`src/rtl/sdram_refresh_sched.sv`:
```
// SDRAM auto-refresh scheduler: accumulates refresh debt from the refresh timer, arbitrates
// the command bus with the host and issues PRECHARGE ALL + AUTO REFRESH bursts with tRP/tRFC.
module sdram_refresh_sched #(
    parameter int TRp          = 3,
    parameter int TRfc         = 9,
    parameter int MaxPending   = 8,
    parameter int UrgentThresh = 4
) (
    input  logic                              i_dram_clk,
    input  logic                              i_rst_n,
    input  logic                              i_init_done,
    input  logic                              i_refresh_tick,
    output logic                              o_refresh_en,
    input  logic                              i_host_req,
    output logic                              o_host_gnt,
    input  logic                              i_host_done,
    output logic [1:0]                        o_cmd,
    output logic                              o_busy,
    output logic [$clog2(MaxPending+1)-1:0]   o_pending,
    output logic                              o_overflow
);

    // state    | meaning
    // IDLE     | bus free, deciding between host grant and refresh
    // HOST     | host owns the command bus until it signals done
    // PRECH    | PRECHARGE ALL on the bus
    // WAIT_RP  | NOP while tRP elapses
    // REF      | AUTO REFRESH on the bus, one unit of debt retired
    // WAIT_RFC | NOP while tRFC elapses, then burst again or release

    localparam int PW   = $clog2(MaxPending + 1);
    localparam int TMAX = (TRp > TRfc) ? TRp : TRfc;
    localparam int CW   = $clog2(TMAX + 1);

    localparam logic [1:0] CMD_NOP = 2'b00;
    localparam logic [1:0] CMD_PRE = 2'b01;
    localparam logic [1:0] CMD_REF = 2'b10;

    localparam logic [PW-1:0] PEND_MAX = PW'(MaxPending);
    localparam logic [PW-1:0] PEND_URG = PW'(UrgentThresh);
    localparam logic [CW-1:0] RP_LOAD  = CW'(TRp - 2);
    localparam logic [CW-1:0] RFC_LOAD = CW'(TRfc - 2);

    typedef enum logic [2:0] {
        IDLE,
        HOST,
        PRECH,
        WAIT_RP,
        REF,
        WAIT_RFC
    } state_t;

    state_t          state;
    state_t          state_nxt;
    logic [CW-1:0]   wait_cnt;
    logic [CW-1:0]   wait_cnt_nxt;
    logic [PW-1:0]   pending;
    logic            urgent;
    logic            has_debt;
    logic            issue;

    assign urgent   = (pending >= PEND_URG);
    assign has_debt = (pending != '0);
    assign issue    = (state == REF);

    always_comb begin
        state_nxt    = state;
        wait_cnt_nxt = wait_cnt;
        case (state)
            IDLE: begin
                if (i_init_done) begin
                    if (urgent || (has_debt && !i_host_req)) begin
                        state_nxt = PRECH;
                    end else if (i_host_req) begin
                        state_nxt = HOST;
                    end
                end
            end
            HOST: begin
                if (!i_init_done || i_host_done) begin
                    state_nxt = IDLE;
                end
            end
            PRECH: begin
                state_nxt    = WAIT_RP;
                wait_cnt_nxt = RP_LOAD;
            end
            WAIT_RP: begin
                // losing init here abandons the refresh rather than issuing it
                if (wait_cnt == '0) begin
                    state_nxt = i_init_done ? REF : IDLE;
                end else begin
                    wait_cnt_nxt = wait_cnt - CW'(1);
                end
            end
            REF: begin
                state_nxt    = WAIT_RFC;
                wait_cnt_nxt = RFC_LOAD;
            end
            WAIT_RFC: begin
                if (wait_cnt == '0) begin
                    if (i_init_done && has_debt && (!i_host_req || urgent)) begin
                        state_nxt = REF;
                    end else begin
                        state_nxt = IDLE;
                    end
                end else begin
                    wait_cnt_nxt = wait_cnt - CW'(1);
                end
            end
            default: begin
                state_nxt = IDLE;
            end
        endcase
    end

    always_ff @(posedge i_dram_clk) begin
        if (!i_rst_n) begin
            state    <= IDLE;
            wait_cnt <= '0;
        end else begin
            state    <= state_nxt;
            wait_cnt <= wait_cnt_nxt;
        end
    end

    // A tick and an AUTO REFRESH in the same cycle cancel out.
    always_ff @(posedge i_dram_clk) begin
        if (!i_rst_n) begin
            pending    <= '0;
            o_overflow <= 1'b0;
        end else if (!i_init_done) begin
            pending <= '0;
        end else if (i_refresh_tick && !issue) begin
            if (pending == PEND_MAX) begin
                o_overflow <= 1'b1;
            end else begin
                pending <= pending + PW'(1);
            end
        end else if (!i_refresh_tick && issue && has_debt) begin
            pending <= pending - PW'(1);
        end
    end

    // Outputs are flopped from the next state so they line up with the state register.
    always_ff @(posedge i_dram_clk) begin
        if (!i_rst_n) begin
            o_refresh_en <= 1'b0;
            o_host_gnt   <= 1'b0;
            o_cmd        <= CMD_NOP;
            o_busy       <= 1'b0;
        end else begin
            o_refresh_en <= i_init_done;
            o_host_gnt   <= (state_nxt == HOST);
            o_busy       <= (state_nxt == PRECH) || (state_nxt == WAIT_RP) ||
                            (state_nxt == REF)   || (state_nxt == WAIT_RFC);
            if (state_nxt == PRECH) begin
                o_cmd <= CMD_PRE;
            end else if (state_nxt == REF) begin
                o_cmd <= CMD_REF;
            end else begin
                o_cmd <= CMD_NOP;
            end
        end
    end

    assign o_pending = pending;

endmodule

```
`config.mk`:
```
export PLATFORM = asap7
export DESIGN_NAME = sdram_refresh_sched
export DESIGN_NICKNAME = d
export VERILOG_FILES = /design/src/rtl/sdram_refresh_sched.sv
export SDC_FILE = /design/constraint.sdc
export NUM_CORES = 1
export LEC_CHECK = 0
export CAP_MARGIN = 20
export CORE_UTILIZATION = 40
export CORNER = WC
export DETAILED_ROUTE_END_ITERATION = 12
export DONT_BUFFER_PORTS = 1
export GPL_ROUTABILITY_DRIVEN = 0
export MAX_ROUTING_LAYER = M5
export PLACE_DENSITY = 0.55
export SLEW_MARGIN = 10
export SYNTH_ARGS = -nofsm -noshare
export SYNTH_HDL_FRONTEND = slang
export SYNTH_SLANG_ARGS = --single-unit
```
`constraint.sdc`:
```
# times in ps, capacitances in fF
create_clock -name i_dram_clk -period 410 [get_ports i_dram_clk]
set_clock_uncertainty 15 [all_clocks]
set_input_delay 41 -clock i_dram_clk [delete_from_list [all_inputs] [get_ports i_dram_clk]]
set_output_delay 41 -clock i_dram_clk [all_outputs]
set_load 3 [all_outputs]
```
# Yosys cells after proc, flatten, opt, wreduce, memory -nomap -nowiden
# Cells that the tools add are included.
[totals] in_bits=6 ff_bits=17 output_inout_bits=10 wordCells=70
[classes] bitwise_logic=1 reduce_logical=27 order_cmp=1 add_sub_neg=3 eq_ne=13 n_mux=16
[op_table] cell="3-bit 2-to-1 mux" count=8
[op_table] cell="3-bit one-hot mux with 6 select lines" count=1
[op_table] cell="4-bit 2-to-1 mux" count=4
[op_table] cell="3-bit by 2-bit equality test with 1-bit output, second input constant" count=4
[op_table] cell="3-bit equality test, second input constant" count=4
[op_table] cell="4-bit one-hot mux with 3 select lines" count=1
[op_table] cell="4-bit by 1-bit subtractor with 4-bit output, second input constant" count=2
[op_table] cell="3-bit by 1-bit equality test with 1-bit output, second input constant" count=2
[op_table] cell="1-bit logical AND" count=6
[op_table] cell="1-bit logical OR" count=6
[op_table] cell="2-bit AND reduction" count=3
[op_table] cell="4-bit by 1-bit adder with 4-bit output, second input constant" count=1
[op_table] cell="4-bit equality test, second input constant" count=1
[op_table] cell="4-bit by 3-bit greater-or-equal comparator with 1-bit output, second input constant" count=1
[op_table] cell="1-bit zero test" count=4
[op_table] cell="4-bit zero test" count=1
[op_table] cell="2-bit inequality test, second input constant" count=2
[op_table] cell="4-bit nonzero test" count=1
[op_table] cell="2-bit OR reduction" count=2
[op_table] cell="3-bit zero test" count=1
[op_table] cell="3-bit AND reduction" count=1
[op_table] cell="3-bit nonzero test" count=1
[op_table] cell="2-bit 2-to-1 mux" count=1
[op_table] cell="2-bit nonzero test" count=1
[op_table] cell="other kinds (2)" count=2

# Longest topological paths before layout
# Gate-level depths: netlist of run 1.
[depth] word_depth=10 depth_mapped=8 depth_no_buf=7

# Least setup slack after synthesis of run 1
# Ideal clock, no wire load.
[synth_path] path_kind="register to register" from="reg state[2]" to="reg pending[2] (netlist: o_pending[2])" path_stages_with_launch=8 setup_time_ps=28.6 required_time_ps=366.4 arrival_ps=329.4 synth_period_minus_slack_ps=373.0 slack_ps=37.0 path_buffers=1 path_cell_list="DFFHQNx1 BUFx5 INVx2 AO31x2 FAx1 AND4x2 AO32x1 AO21x1"
[synth_via] elab_chain_len=5 elab_cells_between_ends=9 classes_between="2 x eq/ne; 1 x mux; 6 x reduce/logical"
[synth_lines] item="start, declared" line_no="53" source="state_t state;"
[synth_lines] item="start signal, assigned" line_no="122" source="state <= state_nxt;"
[synth_lines] item="3-bit equality test (*)" line_no="64" source="assign issue = (state == REF);"
[synth_lines] item="1-bit zero test or 1-bit logical AND (tied branches)" line_no="134, 140"
[synth_lines] item="1-bit logical AND, on equally long branches" line_no="134, 140"
[synth_lines] item="2-bit inequality test (no source line) or 2-bit nonzero test (tied branches)"
[synth_lines] item="2-bit AND reduction (no source line)"
[synth_lines] item="end signal, assigned" line_no="138" source="pending <= pending + PW'(1);"
[synth_lines] item="end signal, assigned" line_no="141" source="pending <= pending - PW'(1);"
[synth_lines] item="end, declared" line_no="57" source="logic [PW-1:0] pending;"
# Mark *: on every way between the ends. The rest lies on a longest branch, timed or not.
# A chain may end at the register's enable or synchronous reset.

# Worst setup path after layout of run 1
[layout_path] from="reg state[0]" to="reg pending[2] (netlist: o_pending[2])"
# The elaborated chain is that of the path after synthesis.

==> flow_metrics.py, run 1 <==
metrics = {
    "outcome": {
        "result_of_the_run": "completed",
    },
    "yosys": {
        "dominantRegCellSynth": "DFFHQNx1",
        "netlist_area_before_placement_um2": 15.1,
        "share_of_synthesized_cell_area_in_full_adder_half_adder_and_majority_cells": 0.0135,
        "synth_unique_cells": 40,
        "syn-mean-instance-area_um2": 0.128,
        "synth_async_sr_flop_share": 0,
        "dominant_combinational_cell_family_by_area_after_synthesis": "compound AO/OA/AOI/OAI gates",
        "synth-simple-area-share": 0.235,
        "synthesized_flop_and_latch_total": 17,
        "nets_in_the_synthesized_netlist": 125,
        "proportion_of_synthesized_chip_area_in_sequential_cells": 0.327,
        "synth-compound-area-share": 0.267,
        "synth_xor_xnor_area_share": 0.0212,
        "syn_inst": 118,
        "yosys_warnings": 1,
    },
    "global_routing": {
        "grt_use_total": 0.0674,
        "grt_pass1_vias": 966,
        "grt.overflow.total": 0,
        "global_route.usage.m3": 0.0959,
        "grt_util_m4": 0.0198,
        "globalRoutem2Util": 0.121,
        "gr-max-usage-layer": "M2",
        "grt_start_max_net_pins": 12,
        "grt_pass1_wl_um": 441,
    },
    "route": {
        "route.detailed.drc": 0,
        "drt-vias-per-instance": 6.14,
        "dr_total_vias": 1032,
        "drt-pass1-iter-count": 3,
        "totalWireLength_um": 270,
        "drt.antenna.violating_nets": 0,
        "first_iter_violations": 30,
        "route.detailed.wl_per_inst_um": 1.61,
    },
    "power": {
        "power.density_nw_per_um2": 4660,
        "worst_ir_drop_vdd_mv": 1.86,
        "leakage_nw": 206,
    },
    "critical_path": {
        "critical_path_class": "reg2reg",
        "worst_setup_path_start_kind": "register",
        "endpoint_kind": "register",
        "timing.critical_path.fanout_max": 4,
        "critPathArrivalTime_ps": 418,
        "required_ps": 445,
        "r2r.worst_path.cells": 5,
    },
    "finish": {
        "final_layout_size_suffix_gt1_frac": 0.371,
        "design_area_final_um2": 16.5,
        "antenna_diode_count": 0,
        "layout.filler_cells": 178,
        "multi_input_area_um2": 8.12,
        "area_growth_syn_to_layout_pct": 8.76,
        "post_layout_net_count": 132,
        "register_area_um2": 4.96,
    },
    "placed_design": {
        "place.port_buffers": 0,
        "detailed_place.area_um2": 15.9,
        "detailed_place_hpwl_um": 207,
    },
    "timing": {
        "tightestPinTransition_ps": 110,
        "final_hold_viols": 0,
        "slew-limit-headroom": 0.657,
        "setup_viol_count_final": 0,
        "unrepaired_setup_endpoints_after_global_routing": "no",
        "layout_min_cycle_time_ps": 383,
        "finalCritPeriodShare": 0.935,
        "hold-worst-slack_ps": 2.11,
        "pins_over_their_slew_limit": 0,
        "achievable-frequency_mhz": 2610,
        "setup_total_negative_slack_ps": 0,
    },
    "clocking": {
        "clock_slew_seen_by_the_registers_of_the_worst_setup_and_hold_paths_ps": 50,
        "clock-sinks": 17,
        "ctsRootBufferMaster": "BUFx2",
        "post-cts-setup-buffers": 0,
        "cts.path.max_buffers": 2,
        "cts_htree_levels": 1,
        "ctsResizeCount": 0,
        "clkLatencyLatePin_ps": 66,
        "tritoncts.num_buffers": 3,
        "tritoncts": "built",
    },
    "floorplanning": {
        "floorplan.die.height_um": 8.15,
        "placementRows": 22,
        "io-pin-count": 16,
        "start_util": 0.418,
        "core_region_area_um2": 36.2,
        "dieArea_um2": 66.5,
        "die_width_um": 8.15,
    },
    "worst_hold_path": {
        "worstHoldPathType": "in2reg",
        "whs_path_depth": 2,
    },
    "flow_run": {
        "drv_cap": 0,
    },
}
==> where the power goes <==
group / leakage [nW] / internal, mW / switching, mW
Combinational: 158 / 0.00657 / 0.00811
Sequential: 44.1 / 0.0403 / 0.00152
Clock: 3.77 / 0.00774 / 0.0122
Total: 206 / 0.0546 / 0.0219
==> registers in the layout, summed over array words and instances (netlist names) <==
signal and cells:
o_pending 4, wait_cnt 4, state 3, o_cmd 2, o_busy 1, o_host_gnt 1, o_overflow 1, o_refresh_en 1
==> cells in the mapped netlist, types with 3 or more instances <==
| cell type | number | area [um2] |
|---|---|---|
| AND2x2 | 5 | 0.437 |
| DFFHQNx1 | 17 | 4.96 |
| OA211x2 | 4 | 0.467 |
| AO21x1 | 3 | 0.262 |
| OA21x2 | 6 | 0.612 |
| AND3x1 | 8 | 0.700 |
| OR3x1 | 4 | 0.350 |
| NAND2x1 | 8 | 0.700 |
| INVx1 | 16 | 0.700 |
| INVx2 | 3 | 0.175 |
| BUFx2 | 3 | 0.219 |
| OAI21x1 | 3 | 0.350 |
| NOR2x1 | 4 | 0.350 |
==> cells by family after synthesis <==
group,Yosys count
adders and majority gates,1
AOI/OAI and AO/OA,31
and+or+nand+nor,38
xor gates and xnor gates,2
DFF,17
buffers and inverters,29
==> metal layers <==
layer / routed length (um) / vias up
M4: 21 / 9
M5: 9 / 0
M3: 126 / 44
M7: 0 / -
M1: - / 418
M2: 112 / 561
M6: 0 / 0
==> stage by stage <==
| stage | utilization | setup slack (ps) | power, mW | cells |
|---|---|---|---|---|
| 4_1_cts | 0.455 | 26.8 | 0.0772 | 168 |
| 5_1_grt | 0.455 | 17.4 | 0.0787 | 168 |
| 3_3_place_gp | 0.438 | 31.3 | 0.0573 | 160 |
| 6_report | 0.455 | 26.7 | 0.0767 | 168 |
| 3_5_place_dp | 0.438 | 28.5 | 0.0574 | 160 |
| 2_1_floorplan | - | 37.0 | 0.0576 | 118 |
==> area by class of cell <==
type	instances	area share
Inverter	21	0.0664
Tap cell	44	0.0779
Sequential cell	17	0.301
Clock buffer	4	0.0177
Multi-Input combinational cell	72	0.493
Timing Repair Buffer	10	0.0442
==> cells in the final DEF (no fill, tap or decap), drive strengths merged, types with 2 or more instances in the layout <==
cell type  netlist  final
XNOR2            2      2
INV             21     21
OA21             6      6
OR2              2      2
OR5              2      2
AO221            3      3
OA211            4      4
AND4             3      3
AND2             5      5
NAND2            8      8
AND3             8      8
OAI21            3      3
DFFHQN          17     17
AO32             2      2
OR3              4      4
NOR2             4      4
AO21             3      3
AOI21            2      2
BUF              8     14
==> critical path: stages (launching register included) <==
cell,delay (ps)
DFFHQNx1,127
AO31x2,56
FAx1,43
AND4x2,63
AO32x1,37
AO21x1,27
==> timing repair <==
item	in CTS	in global routing
setup endpoints to repair	0	0
hold endpoints to repair	15	0
hold buffers	4	0
==> worst paths after layout <==
check	to	startpoint	slack [ps]
worst max-delay path	o_pending[2]$_SDFFE_PN0P_	state[0]$_SDFF_PN0_	27
worst min-delay path	wait_cnt[3]$_SDFFE_PN0P_	i_rst_n	2
worst max register to register	o_pending[2]$_SDFFE_PN0P_	state[0]$_SDFF_PN0_	27
worst min register to register	o_overflow$_SDFFE_PN0P_	o_overflow$_SDFFE_PN0P_	61
Power figures use the tool's default switching activity.
==> run 2, diff against run 1 <==
--- a/config.mk
+++ b/config.mk
@@ -13,6 +13,7 @@
 export GPL_ROUTABILITY_DRIVEN = 0
 export MAX_ROUTING_LAYER = M5
 export PLACE_DENSITY = 0.55
+export RECOVER_POWER = 50
 export SLEW_MARGIN = 10
 export SYNTH_ARGS = -nofsm -noshare
 export SYNTH_HDL_FRONTEND = slang
--- a/constraint.sdc
+++ b/constraint.sdc
@@ -3,4 +3,4 @@
 set_clock_uncertainty 15 [all_clocks]
 set_input_delay 41 -clock i_dram_clk [delete_from_list [all_inputs] [get_ports i_dram_clk]]
 set_output_delay 41 -clock i_dram_clk [all_outputs]
-set_load 3 [all_outputs]
+set_load 5 [all_outputs]
==> run 2 against run 1 <==
Cell count up 0.60%. Clock power about the same. Combinational power up 3%. Flip-flop and latch count unchanged. Maximum frequency up 0.37%. Worst setup slack better by 1.4 ps. Sequential power about the same. Register-to-register slack about the same. Total power up 0.32%. Critical path depth unchanged. Largest cell class unchanged. First-iteration DRC count up 37%. Largest power group unchanged. Die area unchanged.
==> flow_metrics.py, run 2 (synthesis gave the netlist of run 1 again) <==
metrics = {
    "finish": {
        "post-route-util": 0.456,
        "mostFrequentLayoutCells": "18 x INVx1, 17 x DFFHQNx1, 15 x BUFx2",
        "area_growth_syn_to_layout_pct": 9.04,
        "post_layout_net_count": 133,
        "layout_commonest_cell": "INVx1",
        "antenna_diode_count": 0,
        "final_layout_size_suffix_gt1_frac": 0.360,
    },
    "route": {
        "dr_total_vias": 1055,
        "first_iter_violations": 41,
        "route.detailed.drc": 0,
        "totalWireLength_um": 265,
        "drt-pass1-iter-count": 3,
        "drt-vias-per-instance": 6.24,
        "route.detailed.wl_per_inst_um": 1.57,
        "drt.antenna.violating_nets": 0,
    },
    "timing": {
        "tightestPinTransition_ps": 110,
        "slew-limit-headroom": 0.658,
        "setup_total_negative_slack_ps": 0,
        "achievable-frequency_mhz": 2620,
        "final_hold_viols": 0,
        "finalCritPeriodShare": 0.931,
        "setup_viol_count_final": 0,
        "layout_min_cycle_time_ps": 382,
        "pins_over_their_slew_limit": 0,
        "unrepaired_setup_endpoints_after_global_routing": "no",
    },
    "floorplanning": {
        "core_region_area_um2": 36.2,
        "placementRows": 22,
        "floorplan.die.height_um": 8.15,
        "start_util": 0.418,
        "die_width_um": 8.15,
        "io-pin-count": 16,
        "dieArea_um2": 66.5,
    },
    "placed_design": {
        "detailed_place_hpwl_um": 199,
        "place.port_buffers": 0,
    },
    "clocking": {
        "tritoncts.num_buffers": 3,
        "clock_slew_seen_by_the_registers_of_the_worst_setup_and_hold_paths_ps": 47,
        "clkLatencyLatePin_ps": 65,
        "tritoncts": "built",
        "cts.path.max_buffers": 2,
        "ctsRootBufferMaster": "BUFx2",
        "hold_buf_count_cts": 4,
        "post-cts-setup-buffers": 0,
        "clock-sinks": 17,
        "cts_htree_levels": 1,
        "ctsResizeCount": 0,
    },
    "global_routing": {
        "grt.overflow.total": 0,
        "grt_pass1_vias": 960,
        "grt_pass1_wl_um": 432,
        "grt_start_max_net_pins": 12,
        "grt_use_total": 0.0660,
    },
    "critical_path": {
        "required_ps": 446,
        "critical_path_class": "reg2reg",
        "timing.critical_path.fanout_max": 4,
        "endpoint_kind": "register",
        "critPathArrivalTime_ps": 418,
        "worst_setup_path_start_kind": "register",
    },
    "power": {
        "post-layout-total-power_mw": 0.0769,
        "power.density_nw_per_um2": 4660,
        "leakage_nw": 207,
        "worst_ir_drop_vdd_mv": 1.27,
    },
    "worst_hold_path": {
        "worstHoldPathType": "in2reg",
    },
    "flow_run": {
        "drv_cap": 0,
    },
    "outcome": {
        "result_of_the_run": "completed",
    },
}
run 2: cell count changes in the layout (fill, tap and decap cells not counted):
cell	change
BUFx2	+1
INVx1	+2
INVx2	-2
run 2: where the power goes:
group          switching [mW]  internal [mW]
Combinational         0.00855        0.00656
Sequential            0.00161         0.0403
Clock                  0.0120        0.00773
run 2: stage by stage:
| step | hold slack [ps] | cell area (um2) | setup WS (ps) | instances |
|---|---|---|---|---|
| 6_report | 3.84 | 16.5 | 28.2 | 169 |
| 4_1_cts | 1.15 | 16.5 | 28.8 | 169 |
| 3_5_place_dp | 31.7 | 16.0 | 31.0 | 161 |
| 3_3_place_gp | 32.3 | 16.0 | 31.7 | 161 |
| 5_1_grt | 0.729 | 16.5 | 17.6 | 169 |
| 2_1_floorplan | 37.4 | 15.1 | 24.0 | 118 |
run 2: path summary, 6_finish.rpt:
path	from	end	slack, ps	cells after the start
setup / recovery	state[0]$_SDFF_PN0_	o_pending[2]$_SDFFE_PN0P_	28	5
hold / removal	i_rst_n	wait_cnt[3]$_SDFFE_PN0P_	4	2
setup reg to reg	state[0]$_SDFF_PN0_	o_pending[2]$_SDFFE_PN0P_	28	5
hold reg to reg	o_overflow$_SDFFE_PN0P_	o_overflow$_SDFFE_PN0P_	63	1
run 2: layout make-up:
cell class | instances | area [um2]
Multi-Input combinational cell | 72 | 8.12
Timing Repair Buffer | 11 | 0.802
Inverter | 21 | 1.06
Clock buffer | 4 | 0.292
Sequential cell | 17 | 4.96
Tap cell | 44 | 1.28
Fill cell | 183 | 19.7
run 2: critical path: stages (launching register included):
cell      delay (ps)
DFFHQNx1         127
AO31x2            55
FAx1              43
AND4x2            63
AO32x1            37
AO21x1            27
run 2: routing by layer:
layer  vias up  routed length, um  global-route usage
M3          57                118              0.0911
M7           -                  0                   -
M1         420                  -                   -
M5           0                  9              0.0156
M4           9                 26              0.0217
M6           0                  0                   -
M2         569                110               0.120
==> run 3, diff against run 2 <==
--- a/config.mk
+++ b/config.mk
@@ -6,6 +6,7 @@
 export NUM_CORES = 1
 export LEC_CHECK = 0
 export CAP_MARGIN = 20
+export CORE_ASPECT_RATIO = 1.2
 export CORE_UTILIZATION = 40
 export CORNER = WC
 export DETAILED_ROUTE_END_ITERATION = 12
==> run 3 against run 2 <==
Design area increased by 5.2%. Sequential share of layout area decreased by 1.5 points. Combinational power increased by 5%. Worst setup slack got worse by 10 ps. First-iteration DRC count decreased by 15%. Non-clock buffer count increased by 5. Cell count increased by 5.3%. Global-route usage increased by 0.34 points. Die area increased by 0.15%. Wire length increased by 3.0%. Via count increased by 1.0%. Hold slack got worse by 0.17 ps.
==> flow_metrics.py, run 3 (synthesis gave the netlist of run 1 again) <==
metrics = {
    "route": {
        "drt.antenna.violating_nets": 0,
        "route.detailed.drc": 0,
        "first_iter_violations": 35,
        "dr_total_vias": 1066,
        "route.detailed.wl_per_inst_um": 1.53,
        "drt-pass1-iter-count": 4,
        "drt-vias-per-instance": 5.99,
        "totalWireLength_um": 273,
    },
    "critical_path": {
        "timing.critical_path.fanout_max": 4,
        "cpMaxStageDelayCell": "DFFHQNx1",
        "critPathArrivalTime_ps": 425,
        "critical_path.cell_chain": "AO31x2, FAx1, AND4x2, AO32x1, AO21x1",
        "worst_setup_path_start_kind": "register",
        "critical_path.top_delay_family": "flip-flops",
        "r2r.worst_path.cells": 5,
        "critical_path_class": "reg2reg",
        "cp.depth": 5,
        "endpoint_kind": "register",
        "required_ps": 443,
        "cp_num_buf_inv": 0,
        "critical-path-max-stage-delay_ps": 130,
    },
    "floorplanning": {
        "start_util": 0.420,
        "die_width_um": 7.62,
        "dieArea_um2": 66.6,
        "floorplan.die.height_um": 8.74,
        "placementRows": 24,
        "core_region_area_um2": 36.0,
        "io-pin-count": 16,
    },
    "worst_hold_path": {
        "whs_path_depth": 3,
        "worstHoldPathType": "in2reg",
    },
    "finish": {
        "antenna_diode_count": 0,
        "mostFrequentLayoutCells": "19 x BUFx2, 17 x INVx1, 17 x DFFHQNx1",
        "post_layout_net_count": 138,
        "final_layout_size_suffix_gt1_frac": 0.392,
        "design_area_final_um2": 17.4,
        "multi_input_area_um2": 8.12,
        "layout_commonest_cell": "BUFx2",
        "area_growth_syn_to_layout_pct": 14.7,
        "register_area_um2": 4.96,
        "layout.filler_cells": 189,
    },
    "clocking": {
        "ctsResizeCount": 0,
        "tritoncts": "built",
        "tritoncts.num_buffers": 3,
        "clock-sinks": 17,
        "cts_htree_levels": 1,
        "clock_slew_seen_by_the_registers_of_the_worst_setup_and_hold_paths_ps": 55,
        "cts.path.max_buffers": 2,
        "ctsRootBufferMaster": "BUFx2",
        "clkLatencyLatePin_ps": 69,
        "post-cts-setup-buffers": 0,
    },
    "global_routing": {
        "global_route.usage.m3": 0.106,
        "grt_start_max_net_pins": 12,
        "grt.overflow.total": 0,
        "gr-max-usage-layer": "M2",
        "grt_pass1_wl_um": 464,
        "grt_pass1_vias": 1025,
        "globalRoutem2Util": 0.117,
        "grt_util_m4": 0.0192,
        "grt_use_total": 0.0694,
    },
    "timing": {
        "setup_total_negative_slack_ps": 0,
        "unrepaired_setup_endpoints_after_global_routing": "no",
        "finalCritPeriodShare": 0.956,
        "layout_min_cycle_time_ps": 392,
        "achievable-frequency_mhz": 2550,
        "final_hold_viols": 0,
        "slew-limit-headroom": 0.654,
        "tightestPinTransition_ps": 111,
        "pins_over_their_slew_limit": 0,
        "setup_viol_count_final": 0,
    },
    "power": {
        "worst_ir_drop_vdd_mv": 3.80,
        "power.density_nw_per_um2": 5560,
        "leakage_nw": 223,
    },
    "placed_design": {
        "detailed_place.area_um2": 16.2,
        "detailed_place_hpwl_um": 209,
        "place.port_buffers": 0,
    },
    "flow_run": {
        "drv_cap": 0,
    },
    "outcome": {
        "result_of_the_run": "completed",
    },
}
-- run 3: cell types whose count changed in the layout (fill, tap and decap cells not counted), sizes merged --
cell / change
BUF: +5
-- run 3: worst paths after layout --
check / startpoint / end / slack, ps
hold / removal: i_refresh_tick / o_pending[3]$_SDFFE_PN0P_ / 4
setup / recovery: state[0]$_SDFF_PN0_ / o_pending[2]$_SDFFE_PN0P_ / 18
setup reg to reg: state[0]$_SDFF_PN0_ / o_pending[2]$_SDFFE_PN0P_ / 18
hold reg to reg: o_overflow$_SDFFE_PN0P_ / o_overflow$_SDFFE_PN0P_ / 60
-- run 3: repair_timing --
action	in CTS	in global routing
hold buffers	6	2
hold endpoints to repair	15	3
endpoints found under the setup margin	0	0
-- run 3: routing by layer --
| layer | wire [um] | vias up |
|---|---|---|
| M1 | - | 430 |
| M2 | 108 | 580 |
| M3 | 137 | 46 |
| M4 | 17 | 10 |
| M5 | 9 | 0 |
| M6 | 0 | 0 |
| M7 | 0 | - |
-- run 3: layout make-up --
type,instances,share of cell area
clock buffer,4,0.0378
inverter,21,0.0621
multi-input combinational,72,0.467
sequential,17,0.285
tap,48,0.0805
timing repair buffer,16,0.0671
-- run 3: report_power, final --
group | switching [mW] | leakage (nW) | internal, mW | total [mW]
logic | 0.00882 | 166 | 0.00698 | 0.0160
registers | 0.00160 | 44.1 | 0.0403 | 0.0419
clock network | 0.0137 | 12.7 | 0.0250 | 0.0387
total | 0.0241 | 223 | 0.0723 | 0.0966
-- run 3: tightest hold or removal path, stage by stage --
cell	delay, ps
OR5x2	30
OAI22x1	13
AO21x1	30
-- run 3: per-stage QoR --
stage | util | setup slack, ps | std cells | hold slack [ps] | power, mW
after floorplan | - | 24.0 | 118 | 37.4 | 0.0581
after global placement | 0.448 | 32.0 | 166 | 32.4 | 0.0581
after detailed placement | 0.448 | 28.4 | 166 | 32.6 | 0.0581
after CTS | 0.479 | 17.5 | 176 | 1.29 | 0.0967
after global routing | 0.482 | 2.69 | 178 | 1.04 | 0.0991
final | 0.482 | 18.0 | 178 | 3.67 | 0.0966
